==> src/rtl/keylock_param_fsm.sv <==
// Parametrised combination-lock controller with full-sequence evaluation, fail counting and timed lockout.
// Optional code programming from the unlocked state is enabled by defining KEYLOCK_PROGRAM_EN.
module keylock_param_fsm #(
   parameter int                              DIGIT_W     = 4,
   parameter int                              CODE_LEN    = 6,
   parameter logic [DIGIT_W*CODE_LEN-1:0]     CODE        = {4'd3, 4'd3, 4'd5, 4'd2, 4'd5, 4'd6},
   parameter int                              MAX_FAILS   = 3,
   parameter int                              LOCKOUT_CYC = 16
) (
   input  logic                               clk,
   input  logic                               reset,
   input  logic                               key_valid,
   input  logic [DIGIT_W-1:0]                 key,
   input  logic                               relock,
`ifdef KEYLOCK_PROGRAM_EN
   input  logic                               prog_en,
`endif
   output logic                               locked,
   output logic                               lockout,
   output logic [$clog2(CODE_LEN+1)-1:0]      progress,
   output logic [$clog2(MAX_FAILS+1)-1:0]     fail_cnt
);

   localparam int PW = $clog2(CODE_LEN + 1);
   localparam int FW = $clog2(MAX_FAILS + 1);
   localparam int TW = $clog2(LOCKOUT_CYC + 1);
   localparam int CW = DIGIT_W * CODE_LEN;

   localparam logic [PW-1:0] LAST_DIGIT = PW'(CODE_LEN);
   localparam logic [FW-1:0] FAIL_LIMIT = FW'(MAX_FAILS);
   localparam logic [TW-1:0] TIMER_END  = TW'(LOCKOUT_CYC - 1);

   typedef enum logic [2:0] {
      IDLE,
      ENTRY,
      UNLOCKED,
      LOCKOUT
`ifdef KEYLOCK_PROGRAM_EN
      , PROGRAM
`endif
   } state_t;

   // Digit 0 sits in the most significant slot of the packed code.
   function automatic logic digit_ne(input logic [CW-1:0] c, input logic [PW-1:0] idx,
                                     input logic [DIGIT_W-1:0] k);
      int pos;
      pos = (CODE_LEN - 1 - int'(idx)) * DIGIT_W;
      return c[pos +: DIGIT_W] != k;
   endfunction

   function automatic logic [FW-1:0] fail_sat_inc(input logic [FW-1:0] f);
      return (f >= FAIL_LIMIT) ? f : f + FW'(1);
   endfunction

`ifdef KEYLOCK_PROGRAM_EN
   function automatic logic [CW-1:0] put_digit(input logic [CW-1:0] c, input logic [PW-1:0] idx,
                                               input logic [DIGIT_W-1:0] k);
      logic [CW-1:0] r;
      int            pos;
      r   = c;
      pos = (CODE_LEN - 1 - int'(idx)) * DIGIT_W;
      r[pos +: DIGIT_W] = k;
      return r;
   endfunction
`endif

   state_t        state, state_n;
   logic          locked_n, lockout_n;
   logic [PW-1:0] progress_n, next_prog;
   logic [FW-1:0] fail_n;
   logic          mismatch, mismatch_n, mm;
   logic [TW-1:0] timer, timer_n;
   logic [CW-1:0] code_act;

`ifdef KEYLOCK_PROGRAM_EN
   logic [CW-1:0] code_reg, code_n;
   logic [CW-1:0] prog_buf, prog_buf_n;
   assign code_act = code_reg;
`else
   assign code_act = CODE;
`endif

   always_ff @(posedge clk) begin
      if (reset) begin
         state    <= IDLE;
         locked   <= 1'b1;
         lockout  <= 1'b0;
         progress <= '0;
         fail_cnt <= '0;
         mismatch <= 1'b0;
         timer    <= '0;
`ifdef KEYLOCK_PROGRAM_EN
         code_reg <= CODE;
         prog_buf <= CODE;
`endif
      end else begin
         state    <= state_n;
         locked   <= locked_n;
         lockout  <= lockout_n;
         progress <= progress_n;
         fail_cnt <= fail_n;
         mismatch <= mismatch_n;
         timer    <= timer_n;
`ifdef KEYLOCK_PROGRAM_EN
         code_reg <= code_n;
         prog_buf <= prog_buf_n;
`endif
      end
   end

   always_comb begin
      state_n    = state;
      locked_n   = locked;
      lockout_n  = lockout;
      progress_n = progress;
      fail_n     = fail_cnt;
      mismatch_n = mismatch;
      timer_n    = timer;
`ifdef KEYLOCK_PROGRAM_EN
      code_n     = code_reg;
      prog_buf_n = prog_buf;
`endif
      next_prog  = progress + PW'(1);
      mm         = mismatch | digit_ne(code_act, progress, key);

      case (state)
         // IDLE always holds progress=0 and mismatch=0, so it shares the ENTRY path.
         IDLE, ENTRY: begin
            if (relock) begin
               state_n    = IDLE;
               progress_n = '0;
               mismatch_n = 1'b0;
            end else if (key_valid) begin
               if (next_prog == LAST_DIGIT) begin
                  mismatch_n = 1'b0;
                  if (!mm) begin
                     state_n    = UNLOCKED;
                     locked_n   = 1'b0;
                     fail_n     = '0;
                     progress_n = next_prog;
                  end else begin
                     progress_n = '0;
                     fail_n     = fail_sat_inc(fail_cnt);
                     if (fail_n == FAIL_LIMIT) begin
                        state_n   = LOCKOUT;
                        lockout_n = 1'b1;
                        timer_n   = '0;
                     end else begin
                        state_n = IDLE;
                     end
                  end
               end else begin
                  state_n    = ENTRY;
                  progress_n = next_prog;
                  mismatch_n = mm;
               end
            end
         end
         UNLOCKED: begin
            if (relock) begin
               state_n    = IDLE;
               locked_n   = 1'b1;
               progress_n = '0;
`ifdef KEYLOCK_PROGRAM_EN
            end else if (prog_en) begin
               state_n    = PROGRAM;
               progress_n = '0;
               prog_buf_n = code_reg;
`endif
            end
         end
         LOCKOUT: begin
            if (timer == TIMER_END) begin
               state_n    = IDLE;
               lockout_n  = 1'b0;
               fail_n     = '0;
               progress_n = '0;
               timer_n    = '0;
            end else begin
               timer_n = timer + TW'(1);
            end
         end
`ifdef KEYLOCK_PROGRAM_EN
         // New digits collect in prog_buf so an aborted session leaves code_reg intact.
         PROGRAM: begin
            if (relock) begin
               state_n    = IDLE;
               locked_n   = 1'b1;
               progress_n = '0;
            end else if (key_valid) begin
               prog_buf_n = put_digit(prog_buf, progress, key);
               if (next_prog == LAST_DIGIT) begin
                  code_n     = prog_buf_n;
                  state_n    = UNLOCKED;
                  progress_n = '0;
               end else begin
                  progress_n = next_prog;
               end
            end
         end
`endif
         default: begin
            state_n = IDLE;
         end
      endcase
   end

endmodule

==> config.mk <==
export PLATFORM = ihp-sg13g2
export DESIGN_NAME = keylock_param_fsm
export DESIGN_NICKNAME = d
export VERILOG_FILES = /design/src/rtl/keylock_param_fsm.sv
export SDC_FILE = /design/constraint.sdc
export NUM_CORES = 1
export LEC_CHECK = 0
export BUFFER_PORTS_ARGS = -buffer_cell sg13g2_buf_4
export CAP_MARGIN = 20
export CORE_AREA = 20 20 83 86
export DETAILED_ROUTE_END_ITERATION = 10
export DIE_AREA = 0 0 103 106
export GPL_TIMING_DRIVEN = 0
export HOLD_SLACK_MARGIN = 0.02
export SYNTH_ARGS = -nofsm -noshare
export SYNTH_HDL_FRONTEND = slang
export SYNTH_SLANG_ARGS = --single-unit
==> constraint.sdc <==
create_clock -name clk -period 3 [get_ports clk]
set_input_delay 0.15 -clock clk [delete_from_list [all_inputs] [get_ports clk]]
set_output_delay 0.15 -clock clk [all_outputs]
set_load 0.01 [all_outputs]
# Word level (Yosys, flattened, before mapping)
# Index checks and enable logic that the tools add are counted.
# totals
regBits	16
inputBits	8
out_inout_bits	7
word_cells	86
# op_classes
addsub	4
magnitude_cmp	1
n_eq_ne	16
n_shift	1
mux	43
bitwise_logic	1
n_reduce_logical	13
# ops
op	count
$mux W5	6
$mux W3	9
$shiftx A24 B6 Y4 const A	1
$pmux W3 S3	2
$mux W2	8
$ne A2 B2 Y1 const B	8
$mux W1	14
$reduce_and A6 Y1	2
$pmux W5 S2	1
$reduce_and A7 Y1	1
$eq A3 B2 Y1 const B	2
$reduce_bool A2 Y1	3
$add A5 B1 Y5 const B	1
$eq A5 B4 Y1 const B	1
$reduce_and A5 Y1	1
$ne A4 B4 Y1	1
$pmux W1 S2	2
$pmux W2 S2	1
$reduce_and A4 Y1	1
$sub A3 B3 Y4 const A	1
$add A3 B1 Y3 const B	1
$eq A3 B1 Y1 const B	1
$eq A3 B3 Y1 const B	1
$logic_not A3 Y1	1
other kinds (9)	9

# Logic depth before layout (Yosys ltp)
# Gate-level depths: netlist of the first run.
# depth
ltp_word	9
ltp_mapped	7
depth_no_buf	6

# Worst setup path after synthesis of the first run
# No wires, ideal clock.
# synth_path
path_kind	register to register
start	register progress[2]
end	register timer[0]
setup_ns	0.129
arrival_time_ns	1.032
required_ns	2.871
setup_slack_ns	1.839
stages_incl_launch_ff	7
path_buffers	0
period_less_slack_ns	1.161
cell_sequence	dfrbpq_1 -> nand2b_2 -> o21ai_1 -> xor2_1 -> nor3_2 -> o21ai_1 -> o21ai_1
# synth_via
elab_chain_len	6
elab_cells_between_ends	9
classes_between	2 x add/sub; 4 x eq/ne; 1 x shift; 1 x bitwise; 1 x reduce/logical
# synth_rtl
item	line_no	source
start, declared	20	output logic [$clog2(CODE_LEN+1)-1:0] progress,
start signal, assigned	100	progress <= progress_n;
$sub A3 B3 Y4	47	pos = (CODE_LEN - 1 - int'(idx)) * DIGIT_W;
$shiftx A24 B6 Y4	48	return c[pos +: DIGIT_W] != k;
$ne A4 B4 Y1	48	
$or A1 B1 Y1	124	mm = mismatch | digit_ne(code_act, progress, key);
$ne A2 B2 Y1 (no line)	n/a	
$reduce_and A6 Y1 (no line) *	n/a	
end signal, assigned	103	timer <= timer_n;
end, declared	72	logic [TW-1:0] timer, timer_n;
# Mark *: on every way between the ends. The rest lies on a longest branch, timed or not.
# A chain may end at the register's enable or synchronous reset.

# Worst setup path after layout of the first run
# layout_path
start	register progress[0]
end	register timer[1]
# The elaborated chain is that of the path after synthesis.

==> metrics, run 1 <==
first-pass GRT wire length=5.17 mm; CTS H-tree depth=2; vias in the first global route=891; WP data arrival=1.61 ns; setup_tns=0 ns; Max Buffers Root-to-Sink=2; peak supply drop=3.57 mV; CTS Hold Bufs=0; cell area after placement=2030 um^2; Pre-antenna DRT Iters=4; Die W=103 um; Worst-Skew Late Latency=0.19 ns; Resized Gates After CTS=0; CTS Buf Count=5; final net count=167; Crit path required time=3.05 ns; Power per Cell Area=181 nW/um^2; startpoint types=flip-flop; total track usage=4.34%; largest cells by area after synthesis=dfrbpq_1 (43%), o21ai_1 (7.4%), nand2_1 (7.2%); unrepaired setup endpoints after global routing=false; number of port buffers=13; multi-input logic area=875 um^2; worst-path fanout max=8; Syn Inst Count=120; Max-Cap Viols=0; Syn-to-layout area delta=22.1%; final hold violation count=0; most numerous cell in the Yosys netlist=nand2_1; setup bufs post-CTS=0; status=complete, no violations; leak pwr=0.113 uW; Tightest Pin Transition=0.331 ns; synth warn=1; Synth cell types=26; GR Overflow Total=0; Synth Flop Type=dfrbpq_1; fmax=0.642 GHz; Cell Area, Synth=1710 um^2; fin crit share=51.9%; Setup-failing EPs final=0; site row count=16; hold_sp=reset; top-area cell type share of the netlist area=43.0%; DRT antenna net count=0; Final min period=1.56 ns; max_slew headroom=86.8%; largest net degree at the start of global routing=9; initial antenna violation count=0; Clock Sinks=15; crit path capture type=flip-flop; synth cell count leaders=nand2_1 (17), dfrbpq_1 (15), o21ai_1 (14), nor2_1 (12), a21oi_1 (9); wire per inst=19.2 um; Starting Density=45.2%; die area=10900 um^2; RD Place Congestion=0.479; Synth area leader=dfrbpq_1; CP startpoint=progress[0]; Tapcells=0; IO Count=15; average size of a mapped cell=14.2 um^2; hold crit path type=in -> reg; Core Area=3770 um^2; vias=889; DP Wirelength=2.44 mm; Die Y=106 um; final instance area=2080 um^2; layout cell share with drive strength beyond 1=13.9%; CTS clock-pin slew for the worst setup and hold paths=0.05 ns; Seq cells post-synth=15; Filler Cell Count=228; kind of critical path=reg -> reg; Residual DRC=0; clock root cell=buf_2; max-fanout violation count=0; Clock Skew=0.00860 ns; flip-flop and latch area=735 um^2; Worst R2R Start=progress[0]; Max Slew Vio Count=0; antenna diode count=0; DRT iter0 DRCs=49; CTS tree=built; post-synthesis sequential area ratio=43.0%; final wirelength=3.03 mm; Vias/cell=5.63
-- cells by family after synthesis --
kind of cell    Yosys count  share of synthesized area (%)
compound gates           28                           16.0
xor+xnor                  2                           1.70
buf+inv                   9                           5.31
flops                    15                           43.0
other cells               1                          0.425
simple gates             65                           33.5
-- placed cells by master (no fill, tap or decap) --
cell and count:
a22oi_1 1, or3_2 1, nand2_1 17, dfrbpq_1 15, buf_1 6, and2_1 5, inv_1 8, buf_2 5
nor2_1 12, nand2b_2 1, or2_1 3, nor3_1 4, nand3b_1 2, a221oi_1 2, nor2b_1 2, a21o_1 2
buf_4 13, xor2_1 1, a21oi_1 9, nand2b_1 6, o21ai_1 14, nor4_1 2, nand3_1 6, tiehi 15
xnor2_1 1, nor3_2 1, buf_16 1, nand4_1 3
-- critical path, cell delays in order (launching register included) --
cell	delay [ns]
dfrbpq_1	0.23
buf_16	0.10
buf_1	0.15
nand3_1	0.20
nor2_1	0.22
nand2_1	0.12
o21ai_1	0.28
o21ai_1	0.13
-- cell type report --
cell class / instances / area share (%)
multi-input cells: 95 / 41.9
plain buffers: 2 / 2.52
clock inverters: 1 / 0.261
inverters: 7 / 1.83
clock buffers: 5 / 2.18
tie cells: 15 / 5.22
flip-flops and latches: 15 / 35.2
repair buffers: 18 / 10.8
-- power by group --
part	switching, uW	internal, uW
logic	14.8	12.7
clock network	43.9	33.9
registers	1.12	270
-- registers in the layout, indices dropped and copies added, names as in the netlist --
register  cells
mismatch      1
fail_cnt      2
progress      3
locked        1
lockout       1
state         2
timer         5
-- metrics by stage --
| stage | total power, uW | instances | hold slack (ns) | util [%] | worst slack (ns) |
|---|---|---|---|---|---|
| after floorplan | 292 | 134 | 0.267 | - | 1.84 |
| after global placement | 301 | 147 | 0.280 | 52.9 | 1.62 |
| after detailed placement | 302 | 152 | 0.284 | 53.9 | 1.48 |
| after CTS | 380 | 158 | 0.117 | 55.2 | 1.46 |
| after global routing | 392 | 158 | 0.124 | 55.2 | 1.28 |
| final | 376 | 158 | 0.119 | 55.2 | 1.44 |
-- routing by layer --
layer   share of wire (%)  vias up  global-route usage, %  routed length, um
Metal1                  -      492                      -                  -
Metal2                 53      387                   10.9               1610
Metal3                 46       10                   7.01               1390
Metal4               0.76        0                      0                 23
Metal5                  0        -                      0                  0
-- worst paths after layout --
| kind | endpoint | slack [ns] | cells after the start |
|---|---|---|---|
| max | timer[1] | 1.44 | 7 |
| max reg2reg | timer[1] | 1.44 | 7 |
| min | fail_cnt[1] | 0.12 | 2 |
| min reg2reg | timer[4] | 0.30 | 2 |
No activity file was read; power rests on OpenSTA's default activity.
==> inputs of run 2 (changes only) <==
ABC_AREA = 1   (was unset)
PLACE_DENSITY = 0.65   (was unset)
clock period = 1.6 ns   (was 3 ns; I/O delays follow)
==> run 2 against run 1 <==
Worst setup slack lost 1.1 ns. Clock skew grew 0.00099 ns. Utilization grew 0.77 points. Largest power group unchanged.
==> metrics, run 2 <==
setup bufs post-CTS=0 (unchanged); total power=705 uW (+87%); multi-input logic area=905 um^2 (+3.5%); final wirelength=3.01 mm (-0.50%); synth cell count leaders=nand2_1 (30), dfrbpq_1 (15), inv_1 (15), nand2_2 (13), nand3_1 (13); crit path capture type=flip-flop; Tapcells=0 (unchanged); flip-flop and latch area=735 um^2 (unchanged); DP Wirelength=2.43 mm (-0.43%); Vias/cell=5.22 (-7.2%); Max Slew Vio Count=0 (unchanged); Resized Gates After CTS=0 (unchanged); CTS tree=built; most numerous cell in the Yosys netlist=nand2_1; hold crit path type=in -> reg; Max-Cap Viols=0 (unchanged); sequence of cells on the critical path=nand2_2 -> nand2_2 -> nand2_2 -> nand2b_2 -> nand2_2 -> nor2_2 -> nand2_2 -> nand2_2 -> nand2_2 -> nand2_2 -> nand2b_1 -> nor2b_1; vias=882 (-0.79%); Cell Area, Synth=1750 um^2 (+2.6%); Final Non-Filler Cells=169 (+7.0%); Metal4 usage=0.0460% (+0.046 points); Final WS setup=0.319 ns (-1.12 ns); top flop regs=timer: 5 flops, progress: 3 flops; most frequent CP cell=nand2_2; grt Metal3 use=6.29% (-0.72 points); setup_tns=0 ns (unchanged); synth warn=1 (unchanged); die area=10900 um^2 (unchanged); kind of critical path=reg -> reg; Residual DRC=0 (unchanged); Setup WS pre-CTS=0.359 ns (-1.12 ns); Crit path required time=1.68 ns (-1.37 ns); Synth cell types=19 (-27%); top-area cell type share of the netlist area=42.0% (-1.1 points); most frequent cells in the layout=nand2_1 (30), inv_1 (16), dfrbpq_1 (15), tiehi (15), buf_4 (14); largest net degree at the start of global routing=9 (unchanged); wire per inst=17.8 um (-7.0%); Core Area=3770 um^2 (unchanged); vias in the first global route=921 (+3.4%); Setup-failing EPs final=0 (unchanged); unrepaired setup endpoints after global routing=false; final net count=178 (+6.6%); Synth Flop Type=dfrbpq_1; placed cell count=163 (+7.2%); Worst-Skew Late Latency=0.19 ns (about the same); first-pass GRT wire length=5.39 mm (+4.2%); CP max stage delay=0.28 ns (about the same); Seq cells post-synth=15 (unchanged); Starting Density=46.4% (+1.2 points); WP data arrival=1.36 ns (-0.25 ns); Die Y=106 um (unchanged); commonest non-fill, non-tap cell in the layout=nand2_1; Clock Skew=0.00960 ns (+0.000993 ns); RD Place Congestion=0.460 (-3.8%); fin crit share=80.0% (+28 points); number of port buffers=14 (+1); peak supply drop=2.48 mV (-31%); Power per Cell Area=334 nW/um^2 (+85%); largest register by flop count=timer; GRT Max-Usage Layer=Metal2; total track usage=4.48% (+0.13 points); Syn Inst Count=134 (+12%); initial antenna violation count=0 (unchanged); average size of a mapped cell=13.1 um^2 (-8.2%); largest cells by area after synthesis=dfrbpq_1 (42%), nand2_1 (12%), nand2_2 (8.1%); Synth area leader=dfrbpq_1; leak pwr=0.109 uW (-3.1%); CTS H-tree depth=2 (unchanged); max-fanout violation count=0 (unchanged); max reg flops=5 (unchanged); Tightest Pin Transition=0.200 ns (-0.132 ns); Metal2 Usage GRT=12.6% (+1.6 points); Final min period=1.28 ns (-0.276 ns); DRT iter0 DRCs=77 (+57%); fmax=0.781 GHz (+22%); Syn-to-layout area delta=20.7%; final hold violation count=0 (unchanged); max_slew headroom=92.0% (+5.3 points); Max Buffers Root-to-Sink=2 (unchanged); Filler Cell Count=232 (+1.8%); layout cell share with drive strength beyond 1=23.7% (+9.7 points); hold slack=0.0430 ns (-0.0762 ns); antenna diode count=0 (unchanged); CTS clock-pin slew for the worst setup and hold paths=0.05 ns (about the same); CTS Buf Count=5 (unchanged); CTS Hold Bufs=0 (unchanged); worst-path fanout max=7 (-1); Die W=103 um (unchanged); GR Overflow Total=0 (unchanged); IO Count=15 (unchanged); clock root cell=buf_2; Clock Sinks=15 (unchanged); startpoint types=flip-flop; site row count=16 (unchanged); Pre-antenna DRT Iters=4 (unchanged); Slowest-stage cell, CP=dfrbpq_1; post-synthesis sequential area ratio=42.0% (-1.1 points); DRT antenna net count=0 (unchanged); status=complete, no violations
==> run 2: cell families (layout without fill, tap and decap cells) <==
group	Yosys count	count (layout)	share of synthesized area [%]
XOR/XNOR	2	2	1.66
AO/OA/AOI/OAI	18	18	9.74
flip-flops	15	15	42.0
buffers and inverters	18	39	5.91
AND/OR/NAND/NOR	80	80	40.3
other	1	15	0.415
==> run 2: metal layers <==
metal	up-vias	wire [um]	share of wire [%]
Metal5	-	0	0
Metal4	0	78	2.6
Metal3	15	1190	39
Metal2	378	1750	58
Metal1	489	-	-
==> run 2: per-stage QoR <==
| step | cell area, um^2 | utilization, % |
|---|---|---|
| detailed placement | 2060 | 54.7 |
| finish | 2110 | 56.0 |
| global placement | 2060 | 54.5 |
| floorplan | 1850 | - |
| CTS | 2110 | 56.0 |
| global route | 2110 | 56.0 |
==> run 2: final timing paths <==
kind	start	endpoint	slack [ns]	cells past startpoint
setup / recovery	progress[1]	timer[3]	0.32	12
hold / removal	reset	mismatch	0.04	2
setup reg to reg	progress[1]	timer[3]	0.32	12
hold reg to reg	timer[4]	timer[4]	0.28	1
==> run 2: cell type report <==
| type | instances | area share, % |
|---|---|---|
| Clock buffer | 5 | 2.15 |
| Multi-Input combinational cell | 100 | 42.8 |
| Timing Repair Buffer | 15 | 9.96 |
| Sequential cell | 15 | 34.8 |
| Inverter | 18 | 4.89 |
| Clock inverter | 1 | 0.258 |
| Tie cell | 15 | 5.15 |
==> run 2: report_power, final <==
part	internal [uW]	total (uW)	switching, uW
clock	63.5	148	84.2
sequential	507	510	3.40
combinational	20.7	46.9	26.2
total	591	705	114
==> run 2: critical path, delay by kind of cell (launching register included) <==
kind	cells	cell delay, ns
and+or+nand+nor	12	0.88
DFF	1	0.28
